This run uses the ASAP7 PDK with modified .lib files. The gates' delay, capacitance and power values were changed, so the results differ from those of the original ASAP7. The other PDK files (.lef, .gds, wire RC) are unchanged.

[config.mk]
export PLATFORM = asap7
export DESIGN_NAME = lsu_mem_master
export DESIGN_NICKNAME = d
export VERILOG_FILES = /design/src/rtl/lsu_mem_master.sv
export SDC_FILE = /design/constraint.sdc
export NUM_CORES = 1
export LEC_CHECK = 0
export BUFFER_PORTS_ARGS = -buffer_cell BUFx2_ASAP7_75t_R
export CORE_ASPECT_RATIO = 1.1
export CORE_MARGIN = 1
export CORE_UTILIZATION = 55
export CORNER = TC
export CTS_CLUSTER_DIAMETER = 50
export CTS_CLUSTER_SIZE = 12
export DETAILED_ROUTE_END_ITERATION = 10
export PLACE_DENSITY_LB_ADDON = 0.08
export SYNTH_ARGS = -nofsm -noshare
export SYNTH_HDL_FRONTEND = slang
export SYNTH_SLANG_ARGS = --single-unit
export TC_NLDM_LIB_FILES = /design/modified/asap7sc7p5t_AO_RVT_TT_nldm_211120.lib /design/modified/asap7sc7p5t_INVBUF_RVT_TT_nldm_220122.lib /design/modified/asap7sc7p5t_OA_RVT_TT_nldm_211120.lib /design/modified/asap7sc7p5t_SIMPLE_RVT_TT_nldm_211120.lib /design/modified/asap7sc7p5t_SEQ_RVT_TT_nldm_220123.lib
[constraint.sdc]
# times in ps, capacitances in fF
create_clock -name clk -period 340 [get_ports clk]
set_input_delay 68 -clock clk [delete_from_list [all_inputs] [get_ports clk]]
set_output_delay 68 -clock clk [all_outputs]
set_load 2 [all_outputs]
[src/rtl/lsu_mem_master.sv]
// Load/store initiator to a word-organised data memory.
// Optional misaligned-access trap: define LSU_MISALIGN_TRAP_EN.
module lsu_mem_master #(
  parameter int ADDR_WIDTH = 5,
  parameter int DATA_WIDTH = 32
) (
  input  logic                  clk,
  input  logic                  rst_n,
  input  logic                  req_valid,
  output logic                  req_ready,
  input  logic                  req_we,
  input  logic [1:0]            req_size,
  input  logic                  req_unsigned,
  input  logic [31:0]           req_addr,
  input  logic [DATA_WIDTH-1:0] req_wdata,
  output logic                  resp_valid,
  output logic [DATA_WIDTH-1:0] resp_rdata,
  output logic                  resp_err,
  output logic [ADDR_WIDTH-1:0] mem_addr,
  output logic [DATA_WIDTH-1:0] mem_wd,
  output logic                  mem_we,
  input  logic [DATA_WIDTH-1:0] mem_rd
);

  typedef enum logic [1:0] {
    IDLE, READ, WRITE, RESP
  } state_t;

  state_t state, state_nx;

  logic                  we_q;
  logic                  uns_q;
  logic                  err_q;
  logic [1:0]            size_q;
  logic [1:0]            off_q;
  logic [ADDR_WIDTH-1:0] idx_q;
  logic [DATA_WIDTH-1:0] wdata_q;
  logic [DATA_WIDTH-1:0] data_q;

  logic                  accept;
  logic                  mis;
  logic                  req_err;
  logic [DATA_WIDTH-1:0] merged;
  logic [DATA_WIDTH-1:0] ext;
  logic [7:0]            lb;
  logic [15:0]           lh;
  logic                  unused_addr;

  assign unused_addr = ^req_addr[31:ADDR_WIDTH+2];

  assign req_ready = (state == IDLE) && rst_n;
  assign accept    = req_valid && req_ready;

`ifdef LSU_MISALIGN_TRAP_EN
  assign mis = ((req_size == 2'b01) && req_addr[0]) ||
               ((req_size == 2'b10) && (req_addr[1:0] != 2'b00));
`else
  assign mis = 1'b0;
`endif

  assign req_err = (req_size == 2'b11) || mis;

  // State register
  always_ff @(posedge clk) begin
    if (!rst_n) state <= IDLE;
    else        state <= state_nx;
  end

  // Request latch at acceptance and read-data capture in READ
  always_ff @(posedge clk) begin
    if (!rst_n) begin
      we_q    <= 1'b0;
      uns_q   <= 1'b0;
      err_q   <= 1'b0;
      size_q  <= 2'b00;
      off_q   <= 2'b00;
      idx_q   <= '0;
      wdata_q <= '0;
      data_q  <= '0;
    end else begin
      if (accept) begin
        we_q    <= req_we;
        uns_q   <= req_unsigned;
        err_q   <= req_err;
        size_q  <= req_size;
        off_q   <= req_addr[1:0];
        idx_q   <= req_addr[ADDR_WIDTH+1:2];
        wdata_q <= req_wdata;
      end
      if (state == READ) data_q <= mem_rd;
    end
  end

  // Next-state logic and FSM-driven outputs
  always_comb begin
    state_nx   = state;
    resp_valid = 1'b0;
    resp_err   = 1'b0;
    resp_rdata = '0;
    mem_we     = 1'b0;
    mem_wd     = '0;
    unique case (state)
      IDLE: begin
        if (accept) begin
          if (req_err)
            state_nx = RESP;
          else if (req_we && (req_size == 2'b10))
            state_nx = WRITE;
          else
            state_nx = READ;
        end
      end
      READ: state_nx = we_q ? WRITE : RESP;
      WRITE: begin
        mem_we   = rst_n;
        mem_wd   = (size_q == 2'b10) ? wdata_q : merged;
        state_nx = RESP;
      end
      RESP: begin
        resp_valid = 1'b1;
        resp_err   = err_q;
        if (!we_q && !err_q) resp_rdata = ext;
        state_nx   = IDLE;
      end
      default: state_nx = IDLE;
    endcase
  end

  assign mem_addr = idx_q;

  // Lane merge for sub-word stores and load extension
  always_comb begin
    merged = data_q;
    ext    = data_q;
    lb     = data_q[8*off_q +: 8];
    lh     = data_q[16*off_q[1] +: 16];
    unique case (size_q)
      2'b00: begin
        merged[8*off_q +: 8] = wdata_q[7:0];
        ext = {{24{lb[7] & ~uns_q}}, lb};
      end
      2'b01: begin
        merged[16*off_q[1] +: 16] = wdata_q[15:0];
        ext = {{16{lh[15] & ~uns_q}}, lh};
      end
      default: begin
        merged = data_q;
        ext    = data_q;
      end
    endcase
  end

endmodule
[asap7_excerpts/config.mk]
# Excerpt of asap7/config.mk
# A value set with ?= is a default, which the design's own settings replace.
export DONT_USE_CELLS          = *x1p*_ASAP7* *xp*_ASAP7*
export DONT_USE_CELLS          += SDF* ICG*
export IO_PLACER_H             ?= M4
export IO_PLACER_V             ?= M5
export PLACE_DENSITY ?= 0.60
export MIN_ROUTING_LAYER       ?= M2
export MIN_CLK_ROUTING_LAYER   ?= M4
export MAX_ROUTING_LAYER       ?= M7
[asap7_excerpts/tech.lef]
# Excerpt of asap7/lef/asap7_tech_1x_201209.lef
LAYER M1
  TYPE ROUTING ;
  DIRECTION VERTICAL ;
  PITCH 0.036 ;
  WIDTH 0.018 ;
END M1
LAYER M2
  TYPE ROUTING ;
  DIRECTION HORIZONTAL ;
  WIDTH 0.018 ;
  PITCH 0.045 0.036 ;
END M2
LAYER M3
  TYPE ROUTING ;
  DIRECTION VERTICAL ;
  PITCH 0.036 ;
  WIDTH 0.018 ;
END M3
LAYER M4
  TYPE ROUTING ;
  DIRECTION HORIZONTAL ;
  PITCH 0.048 ;
  WIDTH 0.024 ;
END M4
LAYER M5
  TYPE ROUTING ;
  DIRECTION VERTICAL ;
  PITCH 0.048 ;
  WIDTH 0.024 ;
END M5
LAYER M6
  TYPE ROUTING ;
  DIRECTION HORIZONTAL ;
  PITCH 0.064 ;
  WIDTH 0.032 ;
END M6
LAYER M7
  TYPE ROUTING ;
  DIRECTION VERTICAL ;
  PITCH 0.064 ;
  WIDTH 0.032 ;
  TYPE ROUTING ;
  DIRECTION VERTICAL ;
END M7
# Excerpt of asap7/lef/asap7sc7p5t_28_R_1x_220121a.lef
SITE asap7sc7p5t
  CLASS CORE ;
  SIZE 0.054 BY 0.270 ;
END asap7sc7p5t
[asap7_excerpts/setRC.tcl]
# Excerpt of asap7/setRC.tcl
# Resistance in kohm and capacitance in fF, per um of wire. Final timing uses extracted values instead.
set_layer_rc -layer M2 -resistance 4.62311E-02 -capacitance 1.84542E-01
set_layer_rc -layer M3 -resistance 3.63251E-02 -capacitance 1.53955E-01
set_layer_rc -layer M4 -resistance 2.03083E-02 -capacitance 1.89434E-01
set_layer_rc -layer M5 -resistance 1.93005E-02 -capacitance 1.71593E-01
set_layer_rc -layer M6 -resistance 1.18619E-02 -capacitance 1.76146E-01
set_layer_rc -layer M7 -resistance 1.25311E-02 -capacitance 1.47030E-01
set_wire_rc -signal -resistance 3.23151E-02 -capacitance 1.73323E-01
set_wire_rc -clock -resistance 5.13971E-02 -capacitance 1.44549E-01
[asap7_excerpts/modified/cells.lib]
/* modified .lib: these are not the original PDK's values */
/* An excerpt, not the whole library; the values are the modified ones that the flow read. It holds,
   for a selection of cell families, the type with the most total area after synthesis of the first
   run. It also covers part of the worst setup path after layout of the first run. Some of that
   path's arcs have their delay table, with only the index points near the path's slews and loads.
   Of an arc's conditions, only those that set its delay on the path are kept. Further tables are
   examples, with their first few index points only. All files have the units and conditions of the
   first. Everything else is left out. */
/* /design/modified/asap7sc7p5t_AO_RVT_TT_nldm_211120.lib (modified) */
library (asap7sc7p5t_AO_RVT_TT_nldm_211120) {
  delay_model : table_lookup;
  capacitive_load_unit (1,ff);
  leakage_power_unit : "1pW";
  time_unit : "1ps";
  voltage_unit : "1V";
  input_threshold_pct_fall : 50;
  input_threshold_pct_rise : 50;
  nom_voltage : 0.7;
  output_threshold_pct_fall : 50;
  output_threshold_pct_rise : 50;
  slew_lower_threshold_pct_fall : 10;
  slew_lower_threshold_pct_rise : 10;
  slew_upper_threshold_pct_fall : 90;
  slew_upper_threshold_pct_rise : 90;
  lu_table_template (delay_template_7x7_x1) {
    variable_1 : input_net_transition;
    variable_2 : total_output_net_capacitance;
  }
  power_lut_template (power_template_7x7_x1) {
    variable_1 : input_transition_time;
    variable_2 : total_output_net_capacitance;
  }
  cell (AO21x1_ASAP7_75t_R) {
    area : 0.08748;
    leakage_power () {
      value : 90.9998;
    }
    pin (Y) {
      direction : output;
      function : "(A1 * A2) + (B)";
      internal_power () {
        related_pin : "B";
        when : "(!A1 * !A2)";
        rise_power (power_template_7x7_x1) {
          index_1 ("5, 10, 20");
          index_2 ("0.72, 1.44");
          values ( \
            "0.127351, 0.132459", \
            "0.122109, 0.126929", \
            "0.116973, 0.121035" \
          );
        }
      }
    }
    pin (A1) {
      direction : input;
      capacitance : 0.67835;
    }
    pin (A2) {
      direction : input;
      capacitance : 0.695424;
    }
    pin (B) {
      direction : input;
      capacitance : 0.696299;
    }
  }
  cell (AO22x1_ASAP7_75t_R) {
    area : 0.13122;
    pin (Y) {
      direction : output;
      function : "(A1 * A2) + (B1 * B2)";
      timing () {
        related_pin : "B1";
        timing_sense : positive_unate;
        timing_type : combinational;
        when : "(!A1 * A2 * B2)";
        cell_fall (delay_template_7x7_x1) {
          index_1 ("10, 20, 40");
          index_2 ("0.72, 1.44");
          values ( \
            "33.972, 38.2734", \
            "38.2873, 42.5926", \
            "46.3044, 50.6189" \
          );
        }
      }
    }
    pin (A1) {
      direction : input;
      capacitance : 0.455409;
    }
    pin (A2) {
      direction : input;
      capacitance : 0.498463;
    }
    pin (B1) {
      direction : input;
      capacitance : 0.484257;
    }
    pin (B2) {
      direction : input;
      capacitance : 0.516599;
    }
  }
}
/* /design/modified/asap7sc7p5t_INVBUF_RVT_TT_nldm_220122.lib (modified) */
library (asap7sc7p5t_INVBUF_RVT_TT_nldm_211120) {
  lu_table_template (delay_template_7x7_x1) {
    variable_1 : input_net_transition;
    variable_2 : total_output_net_capacitance;
  }
  power_lut_template (power_template_7x7_x1) {
    variable_1 : input_transition_time;
    variable_2 : total_output_net_capacitance;
  }
  cell (BUFx2_ASAP7_75t_R) {
    area : 0.0729;
    leakage_power () {
      value : 124.148;
    }
    pin (Y) {
      direction : output;
      function : "A";
      internal_power () {
        related_pin : "A";
        rise_power (power_template_7x7_x1) {
          index_1 ("5, 10, 20");
          index_2 ("1.44, 2.88, 5.76");
          values ( \
            "0.250262, 0.26223, 0.273037", \
            "0.245013, 0.255987, 0.268226", \
            "0.234088, 0.241093, 0.248952" \
          );
        }
      }
    }
    pin (A) {
      direction : input;
      capacitance : 0.518251;
    }
  }
  cell (BUFx3_ASAP7_75t_R) {
    area : 0.08748;
    pin (Y) {
      direction : output;
      function : "A";
      timing () {
        related_pin : "A";
        timing_sense : positive_unate;
        timing_type : combinational;
        cell_rise (delay_template_7x7_x1) {
          index_1 ("20, 40");
          index_2 ("1.44, 2.88, 5.76");
          values ( \
            "20.1953, 22.5429, 26.6914", \
            "25.3708, 27.7883, 32.0062" \
          );
        }
      }
    }
    pin (A) {
      direction : input;
      capacitance : 0.610702;
    }
  }
  cell (INVx1_ASAP7_75t_R) {
    area : 0.04374;
    leakage_power () {
      value : 41.9502;
    }
    pin (Y) {
      direction : output;
      function : "!A";
      timing () {
        related_pin : "A";
        timing_sense : negative_unate;
        timing_type : combinational;
        cell_rise (delay_template_7x7_x1) {
          index_1 ("5, 10");
          index_2 ("0.72, 1.44");
          values ( \
            "4.69686, 6.69205", \
            "5.91556, 7.89881" \
          );
        }
      }
    }
    pin (A) {
      direction : input;
      capacitance : 0.781109;
    }
  }
}
/* /design/modified/asap7sc7p5t_OA_RVT_TT_nldm_211120.lib (modified) */
library (asap7sc7p5t_OA_RVT_TT_nldm_211120) {
  lu_table_template (delay_template_7x7_x1) {
    variable_1 : input_net_transition;
    variable_2 : total_output_net_capacitance;
  }
  cell (OA211x2_ASAP7_75t_R) {
    area : 0.11664;
    leakage_power () {
      value : 126.757;
    }
    pin (Y) {
      direction : output;
      function : "(A1 * B * C) + (A2 * B * C)";
    }
    pin (A1) {
      direction : input;
      capacitance : 0.444164;
    }
    pin (A2) {
      direction : input;
      capacitance : 0.470386;
    }
    pin (B) {
      direction : input;
      capacitance : 0.358369;
    }
    pin (C) {
      direction : input;
      capacitance : 0.368053;
    }
  }
  cell (OAI22x1_ASAP7_75t_R) {
    area : 0.1458;
    pin (Y) {
      direction : output;
      function : "(!A1 * !A2) + (!B1 * !B2)";
      timing () {
        related_pin : "B2";
        timing_sense : negative_unate;
        timing_type : combinational;
        when : "(A1 * !A2 * !B1)";
        cell_fall (delay_template_7x7_x1) {
          index_1 ("5, 10, 20");
          index_2 ("0.72, 1.44");
          values ( \
            "6.59448, 8.10571", \
            "7.44094, 8.9744", \
            "8.87244, 10.572" \
          );
        }
      }
    }
    pin (A1) {
      direction : input;
      capacitance : 0.973946;
    }
    pin (A2) {
      direction : input;
      capacitance : 1.09946;
    }
    pin (B1) {
      direction : input;
      capacitance : 0.890661;
    }
    pin (B2) {
      direction : input;
      capacitance : 1.02083;
    }
  }
}
/* /design/modified/asap7sc7p5t_SIMPLE_RVT_TT_nldm_211120.lib (modified) */
library (asap7sc7p5t_SIMPLE_RVT_TT_nldm_211120) {
  lu_table_template (delay_template_7x7_x1) {
    variable_1 : input_net_transition;
    variable_2 : total_output_net_capacitance;
  }
  cell (AND3x1_ASAP7_75t_R) {
    area : 0.08748;
    leakage_power () {
      value : 87.6612;
    }
    pin (Y) {
      direction : output;
      function : "(A * B * C)";
      timing () {
        related_pin : "A";
        timing_sense : positive_unate;
        timing_type : combinational;
        cell_rise (delay_template_7x7_x1) {
          index_1 ("5, 10, 20");
          index_2 ("0.72, 1.44, 2.88");
          values ( \
            "27.16, 31.8501, 39.8712", \
            "28.7668, 33.5156, 41.4445", \
            "32.3207, 36.933, 44.9401" \
          );
        }
      }
    }
    pin (A) {
      direction : input;
      capacitance : 0.53078;
    }
    pin (B) {
      direction : input;
      capacitance : 0.497714;
    }
    pin (C) {
      direction : input;
      capacitance : 0.497061;
    }
  }
  cell (NAND2x1_ASAP7_75t_R) {
    area : 0.08748;
    leakage_power () {
      value : 118.606;
    }
    pin (Y) {
      direction : output;
      function : "(!A) + (!B)";
    }
    pin (A) {
      direction : input;
      capacitance : 1.12881;
    }
    pin (B) {
      direction : input;
      capacitance : 1.12898;
    }
  }
  cell (NAND2x2_ASAP7_75t_R) {
    area : 0.1458;
    pin (Y) {
      direction : output;
      function : "(!A) + (!B)";
      timing () {
        related_pin : "B";
        timing_sense : negative_unate;
        timing_type : combinational;
        cell_rise (delay_template_7x7_x1) {
          index_1 ("20, 40");
          index_2 ("1.44, 2.88, 5.76, 11.52");
          values ( \
            "13.3163, 16.7501, 22.5734, 34.0046", \
            "17.8054, 22.4199, 29.7813, 41.5917" \
          );
        }
      }
    }
    pin (A) {
      direction : input;
      capacitance : 2.19114;
    }
    pin (B) {
      direction : input;
      capacitance : 2.32505;
    }
  }
  cell (NOR2x1_ASAP7_75t_R) {
    area : 0.08748;
    leakage_power () {
      value : 109.144;
    }
    pin (Y) {
      direction : output;
      function : "(!A * !B)";
      timing () {
        related_pin : "A";
        timing_sense : negative_unate;
        timing_type : combinational;
        cell_rise (delay_template_7x7_x1) {
          index_1 ("5, 10, 20");
          index_2 ("0.72, 1.44");
          values ( \
            "11.965, 15.582", \
            "13.9035, 17.549", \
            "16.9811, 21.0377" \
          );
        }
      }
    }
    pin (A) {
      direction : input;
      capacitance : 1.07146;
    }
    pin (B) {
      direction : input;
      capacitance : 1.08838;
    }
  }
  cell (OR3x1_ASAP7_75t_R) {
    area : 0.08748;
    leakage_power () {
      value : 72.1141;
    }
    pin (Y) {
      direction : output;
      function : "(A) + (B) + (C)";
      timing () {
        related_pin : "A";
        timing_sense : positive_unate;
        timing_type : combinational;
        cell_rise (delay_template_7x7_x1) {
          index_1 ("5, 10, 20");
          index_2 ("0.72, 1.44, 2.88");
          values ( \
            "11.5751, 14.2375, 19.2972", \
            "13.0329, 15.6904, 20.758", \
            "15.5342, 18.1981, 23.2713" \
          );
        }
      }
    }
    pin (A) {
      direction : input;
      capacitance : 0.680235;
    }
    pin (B) {
      direction : input;
      capacitance : 0.636021;
    }
    pin (C) {
      direction : input;
      capacitance : 0.63635;
    }
  }
}
/* /design/modified/asap7sc7p5t_SEQ_RVT_TT_nldm_220123.lib (modified) */
library (asap7sc7p5t_SEQ_RVT_TT_nldm_220123) {
  lu_table_template (delay_template_7x7) {
    variable_1 : input_net_transition;
    variable_2 : total_output_net_capacitance;
  }
  power_lut_template (passive_power_template_7x1) {
    variable_1 : input_transition_time;
  }
  cell (DFFHQNx1_ASAP7_75t_R) {
    area : 0.2916;
    leakage_power () {
      value : 232.034;
    }
    pin (QN) {
      direction : output;
      function : "IQN";
    }
    pin (CLK) {
      direction : input;
      capacitance : 0.517462;
      internal_power () {
        when : "(!D * !QN)";
        fall_power (passive_power_template_7x1) {
          index_1 ("5, 10, 20");
          values ( \
            "0.591052, 0.587517, 0.581441" \
          );
        }
      }
    }
    pin (D) {
      direction : input;
      capacitance : 0.609116;
    }
    ff (IQN,IQNN) {
      clocked_on : "CLK";
      next_state : "!D";
    }
  }
  cell (DFFHQNx2_ASAP7_75t_R) {
    area : 0.30618;
    pin (QN) {
      direction : output;
      function : "IQN";
      timing () {
        related_pin : "CLK";
        timing_sense : non_unate;
        timing_type : rising_edge;
        cell_fall (delay_template_7x7) {
          index_1 ("10, 20, 40");
          index_2 ("5.76, 11.52");
          values ( \
            "50.4138, 59.7494", \
            "52.6626, 61.9987", \
            "56.5132, 65.8513" \
          );
        }
      }
    }
    pin (CLK) {
      direction : input;
      capacitance : 0.517596;
    }
    pin (D) {
      direction : input;
      capacitance : 0.609342;
    }
    ff (IQN,IQNN) {
      clocked_on : "CLK";
      next_state : "!D";
    }
  }
}
# results with the modified .lib
* Word-level counts from Yosys, hierarchy flattened *
Index checks and enable logic that the tools add are counted.

word-level totals
  register bits after elaboration = 78
  word-level logic and storage cells = 52
  input port bits = 103
  output and inout port bits = 73

operators by class
  bitwise operators = 3
  reduce and logical (&&, ||, !) cells = 8
  shifts and indexed selects = 6
  multiplexer cells = 16
  add/sub/neg operators = 2
  equality and inequality tests = 8

operator list
  kind                      count
  $mux 32                   4
  $pmux 32 s2               2
  $neg 5->34                2
  $bwmux 32                 2
  $shift 16x34->32 const A  1
  $shift 8x34->32 const A   1
  $shiftx 16x34->32         1
  $shiftx 8x34->32          1
  $shiftx 32x6->16          1
  $shiftx 32x6->8           1
  $eq 2x2->1 const B        5
  $pmux 2 s4                1
  $mux 2                    3
  $eq 2x1->1 const B        2
  $logic_and 1x1->1         4
  $logic_not 2->1           2
  $mux 1                    4
  $and 1x1->1               2
  $logic_not 1->1           2
  $ne 2x2->1 const B        1
  $not 1->1                 1

* Depth between registers and ports, before layout *
Gate-level depths: netlist of the first run.

  depth after elaboration = 6
  mapped depth = 8
  depth with buffers taken out = 5

* Worst setup path before layout of the first run *
OpenSTA, ideal clock, no wires.

  kind = flip-flop to output port
  start = reg off_q[0]
  end = out resp_rdata[21]
  buffers on the path = 4
  path slack = 42.2 ps
  data arrival time = 229.8 ps
  required time = 272.0 ps
  cell stages (with the launch flop) = 9
  cells stage by stage = DFFHQNx1 BUFx6f INVx4 AND3x1 BUFx6f AO32x2 BUFx6f BUFx6f OA21x2

between the ends
  word-level cells in the longest chain between the ends = 5

ends and longest elaborated chain
  item                      RTL line  RTL
  start: declaration        35        logic [1:0] off_q;
  start signal: assignment  86        off_q <= req_addr[1:0];
  $shiftx 32x6->8           135       lb = data_q[8*off_q +: 8];
  $and 1x1->1               140       ext = {{24{lb[7] & ~uns_q}}, lb};
  $pmux 32 s2               137       unique case (size_q)
  $mux 32                   122       if (!we_q && !err_q) resp_rdata = ext;
  $mux 32                   102       unique case (state)
  end: declaration          17        output logic [DATA_WIDTH-1:0] resp_rdata,

No other way between the ends.

* Worst setup path in the final report of the first run *
  start = reg off_q[1]
  end = out mem_wd[13]

between the ends
  word-level cells in the longest chain between the ends = 6
  elaborated cells between the ends (all ways) = 11
  those cells by class = add/sub (2); shift (4); mux (5)

ends and longest elaborated chain
  item                                       RTL line  RTL
  $neg 5->34, on equally long branches       143, 139
  $shiftx 16x34->32 (tied with other cells)  143       merged[16*off_q[1] +: 16] = wdata_q[15:0];
  $bwmux 32, on equally long branches        143, 139
  $pmux 32 s2 *                              137
  $mux 32 *                                  116       mem_wd = (size_q == 2'b10) ? wdata_q : merged;
  $mux 32 *                                  102
  end: declaration                           20        output logic [DATA_WIDTH-1:0] mem_wd,

Mark *: on every way between the ends. The rest lies on a longest branch, timed or not.

* Cells and area after synthesis of the first run, for the excerpt's cell types *
instances and area
  library cell      count  area (µm²)
  DFFHQNx1          78     22.745
  AO21x1            128    11.197
  BUFx2             96     6.998
  OA211x2           45     5.249
  AND3x1            49     4.287
  NOR2x1            41     3.587
  INVx1             72     3.149
  AO22x1            23     3.018
  NAND2x1           22     1.925
  OR3x1             19     1.662
  OAI22x1           8      1.166
  BUFx3             12     1.050
  NAND2x2           2      0.292
  other types (20)  157    19.202
  total             752    85.526

* Cell delays on the worst setup path of the routed design of the first run *
Extracted parasitics: loads include the wires, and delays are computed at the effective capacitance, not at the whole load.

launch
  kind = flip-flop to output port
  launch clock arrival = 64.3 ps

arc by arc
  library cell  timing arc  transitions  wire delay to the input (ps)  slew at the input (ps)  load (fF)  arc delay (ps)  output arrival (ps)
  DFFHQNx2      CLK->QN     rise->fall   0.0                           25.1                    5.87       53.5            117.8
  BUFx6f        A->Y        fall->fall   0.9                           28.6                    12.83      29.8            148.4
  NAND2x2       B->Y        fall->rise   1.4                           21.0                    4.39       20.0            169.9
  BUFx3         A->Y        rise->rise   0.3                           25.8                    1.14       21.2            191.4
  OAI22x1       B2->Y       rise->fall   0.1                           8.2                     0.91       7.5             199.0
  AO22x1        B1->Y       fall->fall   0.1                           13.9                    1.23       38.7            237.8
  AO32x1        A2->Y       fall->fall   0.2                           19.2                    1.30       44.6            282.5
  BUFx3         A->Y        fall->fall   0.2                           20.7                    2.21       23.1            305.9

end of the path
  data arrival time = 306.1 ps
  required time = 272.0 ps
  path slack = -34.1 ps

# results with the modified .lib
==> results of run 1 <==
flip-flops by register name, indices dropped and copies added (netlist names):
| signal | count |
|---|---|
| wdata_q | 32 |
| we_q | 1 |
| mem_addr | 5 |
| err_q | 1 |
| off_q | 2 |
| size_q | 2 |
| data_q | 32 |
| state | 2 |
| uns_q | 1 |
per-stage QoR:
step / TNS (ps) / setup WS, ps
floorplan: 0 / 42.22
global placement: 0 / 6.247
detailed placement: 0 / 0.08019
CTS: -1395 / -29.35
global route: -2140 / -41.41
finish: -1554 / -34.11
layout make-up:
type	count	area [µm²]	share of cell area, %
Tap cell	96	2.799	2.699
Sequential cell	78	22.80	21.98
Clock buffer	12	1.910	1.841
Timing Repair Buffer	210	20.66	19.92
Inverter	74	3.310	3.191
Clock inverter	3	0.2333	0.2249
Multi-Input combinational cell	489	52.01	50.14
routing by layer:
metal	share of wire [%]	track usage, %	vias to the layer above
M3	50	28.02	629
M1	-	-	2880
M6	0	0	0
M7	0	0	-
M2	35	29.37	4060
M4	9.7	3.220	128
M5	4.9	5.049	0
Yosys cell counts, drive strengths merged:
cell type  instances
OR3               19
AOI211             1
NOR2              41
AND2              30
AOI21              7
AOI22              7
NAND2             24
INV               74
OR2                5
OA21              40
OAI22              8
BUF              113
OA22               3
OA222              3
AO21             128
DFFHQN            78
AND3              50
OR4                4
OA211             45
AND5               1
AO22              25
AO221             15
AOI221            15
AO32              16
how the worst min path moves through the flow:
stage | startpoint | end | slack [ps]
final | mem_rd[4] | data_q[4] | 27
after global routing | mem_rd[4] | data_q[4] | 23
after CTS | mem_rd[4] | data_q[4] | 26
after detailed placement | we_q | state[0] | 53
after global placement | we_q | state[0] | 52
after floorplan | we_q | state[0] | 67
what timing repair did:
action | 4_1_cts | 5_1_grt
pin swaps | 37 | 8
endpoints found under the setup margin | 64 | 64
setup buffers | 21 | 1
gates cloned | 4 | 0
resized for setup | 139 | 7
logic make-up after synthesis:
family | Yosys count | synth area share [%]
buffers and inverters | 187 | 14.12
DFF | 78 | 26.59
and+or+nand+nor | 174 | 18.24
AOI/OAI and AO/OA | 313 | 41.05
where the power goes:
| group | internal (mW) | total, mW | switching (mW) | leakage [nW] |
|---|---|---|---|---|
| combinational | 0.255 | 0.446 | 0.191 | 78.1 |
| sequential | 0.326 | 0.369 | 0.0436 | 17.9 |
| clock | 0.167 | 0.274 | 0.107 | 2.62 |
| total | 0.747 | 1.09 | 0.342 | 98.7 |
==> flow_summary.toml, run 1 <==
[synthesis]
ys_types = 33
netlist.area_leader.share_pct = 26.59
ys_seq_area_share_pct = 26.59
syn_area_per_cell_um2 = 0.1137
syn_area_um2 = 85.53
synth_top_cell_by_area = "DFFHQNx1"
ys_warn_count = 1
syn_inst = 752
synth-seq-cells = 78
synth_nets = 855
synthTopCellsByArea = "DFFHQNx1, AO21x1, BUFx2"

[grt]
grt.overflow.total = 0
first_global_vias = 7135
grt_usage_pct = 13.52
grt_pass1_wl_um = 3588
grt_max_degree = 79

[setup_path]
arrival_ps = 306
crit_top_cell = "BUFx3"
cp_top_family = "compound AO/OA/AOI/OAI gates"
crit_cells = 7
required_ps = 272
cp_slowest_cell = "DFFHQNx2"
crit_fanout = 8
crit_chain = "BUFx6f, NAND2x2, BUFx3, OAI22x1, AO22x1, AO32x1, BUFx3"
critical_path_class = "register to output port"
critPathLaunchType = "register"
reg2reg_slack_ps = 68
endpoint = "mem_wd[13]"
path_buf_inv = 3
rr_endpoint = "wdata_q[25]"
crit_path_end_kind = "output port"
reg2reg_depth = 4
r2r_start = "state[0]"
worstSetupStartpoint = "off_q[1]"
critPathMaxStageDelay_ps = 53

[clock_tree]
path_clk_slew_ps = 27
cts_root_buffer = "BUFx4"
clk_latency_ps = 66
cts_buffers = 9
h-tree-depth = 3
ctsHoldBuffers = 0
cts_tree = "done"
cts_buffer_depth = 2
numClockSinks = 78

[timing]
finalHoldViolCount = 0
grt_setup_unrepaired = "yes"
maxSlewViolCount = 0
fmaxAchievable_mhz = 2673
fin_skew_ps = 3.967
timing.hold.ws_ps = 27.04
fin_ws_ps = -34.11
worst_pin_slew_ps = 157.7
min_period_ps = 374.1
slew-limit-headroom_pct = 50.71
setup_viol = 63
post-route-period-util_pct = 110.0

[final_layout]
finalNonFillerCells = 962
mostFrequentLayoutCells = "AO21x1, BUFx2, DFFHQNx1"
fill_cells = 878
final_nets = 965
final_common_cell = "AO21x1"
antenna_cells = 0
final_core_util_pct = 67.68
syn_to_final_growth_pct = 21.28
fin_area_um2 = 103.7
layout-drive-gt1-share_pct = 43.88

[run_status]
status = "finished with violations"
violations = "negative setup slack"

[detailed_routing]
vias_per_cell = 8.001
drt_iter0_drc = 228
routed_wl_um = 2371
avgRoutedWirePerCell_um = 2.465
wl_m3_um = 1195
vias = 7697
drc = 0
drt_first_pass_iters = 4
ant_nets = 0
wl_m4_um = 230
drt-m2-wl_um = 827

[flow_run]
drv_cap = 0

[die]
core_area_um2 = 153.3
dieWidth_um = 13.89
initial_core_util_pct = 55.80
die-area_um2 = 209.4
row_count = 48
ioPinCount = 176
die_h_um = 15.08

[pwr]
peakVddDrop_uv = 3769
totalPowerFinal_mw = 1.089
power.density_nw_per_um2 = 10500
p_leak_nw = 98.65

[place]
placedCellCount = 921
gp_congestion = 0.5851
dp_hpwl_um = 1720
placed_cell_area_um2 = 94.07
port_buffers = 150

[min_path]
hold_path_depth = 2
hp-class = "input port to register"
No activity file was read; power rests on OpenSTA's default activity.
==> inputs of run 2 (changes only) <==
--- a/config.mk
+++ b/config.mk
@@ -8,8 +8,9 @@
 export BUFFER_PORTS_ARGS = -buffer_cell BUFx2_ASAP7_75t_R
 export CORE_ASPECT_RATIO = 1.1
 export CORE_MARGIN = 1
-export CORE_UTILIZATION = 55
+export CORE_UTILIZATION = 56
 export CORNER = TC
+export CTS_BUF_LIST = BUFx4_ASAP7_75t_R BUFx8_ASAP7_75t_R
 export CTS_CLUSTER_DIAMETER = 50
 export CTS_CLUSTER_SIZE = 12
 export DETAILED_ROUTE_END_ITERATION = 10
# results with the modified .lib
==> run 2 against run 1 <==
Effect of this change:
- via count up 0.47%
- the flow still finishes with violations (negative setup slack)
- clock skew hardly changed
- final cell count is 0.42% higher
- highest routed layer unchanged
- worst setup slack worse by 1.9 ps
- worst hold slack got worse by 0.26 ps
- first-iteration DRC count is 2.6% lower
- register-to-register slack improved by 2 ps
- combinational power is 3% higher
==> flow_summary.toml, run 2 (synthesis gave the netlist of run 1 again) <==
[run_status]
status = "finished with violations"
violations = "negative setup slack"

[die]
core_area_um2 = 148.7
row_count = 47
dieWidth_um = 13.78
die_h_um = 14.96
initial_core_util_pct = 57.52
die-area_um2 = 206.2
ioPinCount = 176

[setup_path]
path_buf_inv = 2
critPathLaunchType = "register"
cp_slowest_cell = "AO32x2"
crit_chain = "NOR2x1, AO21x1, AO32x2, BUFx6f, OA21x2, BUFx6f"
crit_path_end_kind = "output port"
required_ps = 272
crit_fanout = 17
critical_path_class = "register to output port"
crit_top_cell = "BUFx6f"
cp_top_family = "compound AO/OA/AOI/OAI gates"
arrival_ps = 308
critPathMaxStageDelay_ps = 60

[grt]
grt_usage_pct = 13.55
grt.overflow.total = 0
first_global_vias = 6995
grt_pass1_wl_um = 3567
grt_max_degree = 79

[pwr]
peakVddDrop_uv = 3205
p_leak_nw = 102.0
power.density_nw_per_um2 = 9874

[timing]
fin_skew_ps = 4.016
setup_viol = 63
slew-limit-headroom_pct = 48.04
min_period_ps = 376.0
grt_setup_unrepaired = "yes"
maxSlewViolCount = 0
fin_ws_ps = -35.99
fmaxAchievable_mhz = 2660
finalHoldViolCount = 0
worst_pin_slew_ps = 166.3
post-route-period-util_pct = 110.6

[detailed_routing]
vias = 7733
routed_wl_um = 2381
drc = 0
drt_first_pass_iters = 4
ant_nets = 0
vias_per_cell = 8.005
avgRoutedWirePerCell_um = 2.465
drt_iter0_drc = 222

[final_layout]
multi_input_area_um2 = 52.59
antenna_cells = 0
final_core_util_pct = 70.66
fill_cells = 813
finalNonFillerCells = 966
mostFrequentLayoutCells = "AO21x1, BUFx2, DFFHQNx1"
final_nets = 970
layout-drive-gt1-share_pct = 44.50
final_common_cell = "AO21x1"
seqCellArea_um2 = 22.82
syn_to_final_growth_pct = 22.86

[place]
dp_hpwl_um = 1711
placedCellCount = 916
pre_cts_slack_ps = -15.14
port_buffers = 150
gp_congestion = 0.5815

[clock_tree]
numClockSinks = 78
cts_buffers = 9
path_clk_slew_ps = 27
cts_buffer_depth = 2
cts_tree = "done"
cts_root_buffer = "BUFx4"
clk_latency_ps = 65
h-tree-depth = 3

[flow_run]
drv_cap = 0

[min_path]
hp-class = "input port to register"
==> run 2: cell types whose count changed in the layout (fill, tap and decap cells not counted), moves of 4 or more <==
cell | previous run | this run
NOR2x1 | 35 | 31
BUFx3 | 68 | 62
BUFx6f | 38 | 51
NOR2x2 | 6 | 10
BUFx2 | 94 | 88
AO22x2 | 7 | 2
AO22x1 | 18 | 23
==> run 2: where the power goes <==
group	switching, mW	leakage, nW	internal, mW
combinational	0.194	82.4	0.264
sequential	0.0436	17.9	0.326
clock	0.108	1.66	0.101
==> run 2: metal layers <==
metal	wire [µm]	up-vias	track usage (%)
M1	-	2894	-
M2	814	4025	29.76
M3	1161	685	27.30
M4	287	129	4.014
M5	118	0	4.855
M6	0	0	0
M7	0	-	0
==> run 2: final cells by class <==
class                           count  share of cell area (%)
Multi-Input combinational cell    492                   50.05
Timing Repair Buffer              212                   20.95
Inverter                           74                   3.164
Sequential cell                    78                   21.72
Tap cell                           94                   2.609
Clock buffer                       11                   1.138
Clock inverter                      5                  0.3746
==> run 2: metrics by stage <==
stage | total power, mW | area [µm²] | hold slack, ps | TNS (ps)
after floorplan | 0.7181 | 85.53 | 67.04 | 0
after global placement | 0.7564 | 93.75 | 52.00 | -72.21
after detailed placement | 0.7607 | 93.75 | 52.20 | -118.4
after CTS | 1.026 | 104.2 | 26.04 | -1407
after global routing | 1.060 | 105.1 | 22.72 | -2048
final | 1.038 | 105.1 | 26.78 | -1515
==> run 2: path summary, 6_finish.rpt <==
| kind | from | endpoint | slack, ps | cells after the start |
|---|---|---|---|---|
| worst max-delay path | off_q[1] | resp_rdata[22] | -36 | 6 |
| worst min-delay path | mem_rd[6] | data_q[6] | 27 | 2 |
| worst max register to register | state[0] | data_q[22] | 71 | 6 |
| worst min register to register | we_q | state[0] | 50 | 1 |
==> run 2: repair_timing <==
action	in CTS	in global routing
gates cloned	8	1
setup endpoints to repair	64	64
pin swaps	27	16
gates resized for setup	168	13
hold buffers	0	0
setup buffers	22	4
==> inputs of run 3 (changes only) <==
--- a/config.mk
+++ b/config.mk
@@ -5,12 +5,12 @@
 export SDC_FILE = /design/constraint.sdc
 export NUM_CORES = 1
 export LEC_CHECK = 0
+export ABC_AREA = 1
 export BUFFER_PORTS_ARGS = -buffer_cell BUFx2_ASAP7_75t_R
 export CORE_ASPECT_RATIO = 1.1
 export CORE_MARGIN = 1
 export CORE_UTILIZATION = 56
 export CORNER = TC
-export CTS_BUF_LIST = BUFx4_ASAP7_75t_R BUFx8_ASAP7_75t_R
 export CTS_CLUSTER_DIAMETER = 50
 export CTS_CLUSTER_SIZE = 12
 export DETAILED_ROUTE_END_ITERATION = 10
# results with the modified .lib
==> run 3 against run 2 <==
Effect of this change:
- the flow still finishes with violations (negative setup slack)
- worst hold slack got worse by 3.6 ps
- sequential power up 8.9%
- clock power is 19% higher
- combinational power grew 29%
- cell area grew 9.7%
- highest routed layer unchanged
- final cell count grew 21%
- die area up 13%
- first-iteration DRC count shrank 34%
- via count grew 2.4%
- count of clock-buffer cells in the layout fell by 1
- worst setup slack improved by 26 ps
- largest power group unchanged
- critical endpoint is now resp_rdata[17]
==> flow_summary.toml, run 3 <==
[run_status]
status = "finished with violations"
violations = "negative setup slack"

[final_layout]
layout-drive-gt1-share_pct = 44.38
antenna_cells = 0
syn_to_final_growth_pct = 16.88
final_nets = 1166
final_core_util_pct = 66.56
finalNonFillerCells = 1170
final_common_cell = "INVx1"
mostFrequentLayoutCells = "INVx1, OAI21x1, BUFx2"

[setup_path]
required_ps = 272
crit_path_end_kind = "output port"
critPathLaunchType = "register"
crit_top_cell = "OAI21x1"
crit_fanout = 22
crit_chain = "INVx5, NOR2x1, OAI21x1, INVx1, OAI21x1, INVx3, OAI21x1, INVx2, BUFx2"
arrival_ps = 282
cp_slowest_cell = "DFFHQNx2"
critical_path_class = "register to output port"
critPathMaxStageDelay_ps = 63

[pwr]
power.density_nw_per_um2 = 10770
p_leak_nw = 108.9
peakVddDrop_uv = 4070

[detailed_routing]
avgRoutedWirePerCell_um = 2.069
drt_first_pass_iters = 4
vias_per_cell = 6.768
vias = 7918
routed_wl_um = 2421
drt-m2-wl_um = 881
drc = 0
ant_nets = 0
highest_layer = "M5"
wl_m4_um = 242
drt_iter0_drc = 147
wl_m3_um = 1197

[place]
gp_congestion = 0.5737
port_buffers = 150
placedCellCount = 1099
pre_cts_slack_ps = 33.92
dp_hpwl_um = 1752

[grt]
grt.overflow.total = 0
grt_max_degree = 77
first_global_vias = 7123
grt_usage_pct = 12.60
grt_pass1_wl_um = 3655

[synthesis]
synth_compound_gate_area_share_pct = 40.11
ys_seq_area_share_pct = 23.05
syn_area_um2 = 98.66
ys_async_sr_fraction_pct = 0
synth_comb_area_leader = "compound AO/OA/AOI/OAI gates"
syn_inst = 933
ys_warn_count = 1
yosysMostFrequentCell = "INVx1"
syn_area_per_cell_um2 = 0.1057
synth_nets = 1036
synth-seq-cells = 78
synth_common_cells = "INVx1, OAI21x1, OA21x2"
synth_ff_type = "DFFHQNx1"
yosys.area_share.simple_pct = 14.64
synthTopCellsByArea = "DFFHQNx1, OAI21x1, OA21x2"
ys_types = 24
synthAdderAreaFrac_pct = 0
synth_top_cell_by_area = "DFFHQNx1"
yosys.area_share.xor_xnor_pct = 0
netlist.area_leader.share_pct = 23.05

[clock_tree]
cts_tree = "done"
h-tree-depth = 3
cts_buffers = 9
ctsHoldBuffers = 0
cts_buffer_depth = 2
numClockSinks = 78
cts_root_buffer = "BUFx4"
clk_latency_ps = 67
path_clk_slew_ps = 33

[die]
initial_core_util_pct = 56.95
ioPinCount = 176
die-area_um2 = 233.3
dieWidth_um = 14.66
die_h_um = 15.92
row_count = 51
core_area_um2 = 173.3

[timing]
fmaxAchievable_mhz = 2854
finalHoldViolCount = 0
post-route-period-util_pct = 103.0
grt_setup_unrepaired = "yes"
slew-limit-headroom_pct = 44.33
min_period_ps = 350.4
fin_skew_ps = 5.917
setup_viol = 16
fin_ws_ps = -10.35
tns_ps = -110.2
worst_pin_slew_ps = 178.1
maxSlewViolCount = 0

[min_path]
hp-class = "input port to register"

[flow_run]
drv_cap = 0
[run 3: cell count changes after synthesis, sizes merged, moves of 16 or more]
cell   delta
AND3     -49
OAI22    +17
AO32     -16
AO21     -96
OAI21   +148
NAND2    +64
AO22     -25
INV     +164
AND2     -30
OA21     +62
[run 3: cell type report]
| class | instances | area, µm² |
|---|---|---|
| Timing Repair Buffer | 223 | 20.82 |
| Timing Repair inverter | 5 | 0.5103 |
| Sequential cell | 78 | 22.82 |
| Inverter | 238 | 11.53 |
| Fill cell | 1047 | 57.94 |
| Multi-Input combinational cell | 508 | 54.54 |
| Clock inverter | 6 | 0.7582 |
| Clock buffer | 10 | 1.356 |
| Tap cell | 102 | 2.974 |
[run 3: where the power goes]
part,switching (mW),internal (mW),total (mW)
clock network,0.122,0.128,0.249
logic,0.259,0.331,0.591
registers,0.0629,0.339,0.402
total,0.444,0.798,1.24
[run 3: repair_timing]
item,4_1_cts,5_1_grt
setup buffers,16,32
setup endpoints to repair,64,64
gates cloned,5,3
gates resized for setup,74,29
pin swaps,22,10
[run 3: layer usage]
layer	track usage [%]	vias up
M7	0	-
M6	0	0
M5	3.367	0
M4	3.287	100
M3	26.22	524
M2	28.13	4143
M1	-	3151
[run 3: worst max-delay path: cells and delay by family (launching register included)]
kind                   cells  cell delay, ps
AOI/OAI and AO/OA          3              44
buffers and inverters      5              68
DFF                        1              63
and+or+nand+nor            1              23
[run 3: worst paths after layout]
kind,slack (ps),to,depth (start not counted),start
setup / recovery,-10,resp_rdata[17],9,off_q[1]
hold reg to reg,45,mem_addr[4],2,mem_addr[4]
setup reg to reg,92,wdata_q[4],6,state[0]
hold / removal,23,data_q[23],2,mem_rd[23]
[run 3: logic make-up (layout without fill, tap and decap cells)]
kind of cell | Yosys count | after routing
DFF | 78 | 78
AOI/OAI and AO/OA | 352 | 352
and+or+nand+nor | 156 | 156
buffers and inverters | 347 | 482
[run 3: through the flow]
step                      hold WS (ps)  total power, mW  area (µm²)
after floorplan                  45.67           0.9083       98.66
after global placement           45.33           0.9166       104.6
after detailed placement         45.18           0.9187       104.6
after CTS                        23.05            1.195       111.0
after global routing             19.81            1.274       115.3
final                            23.21            1.242       115.3
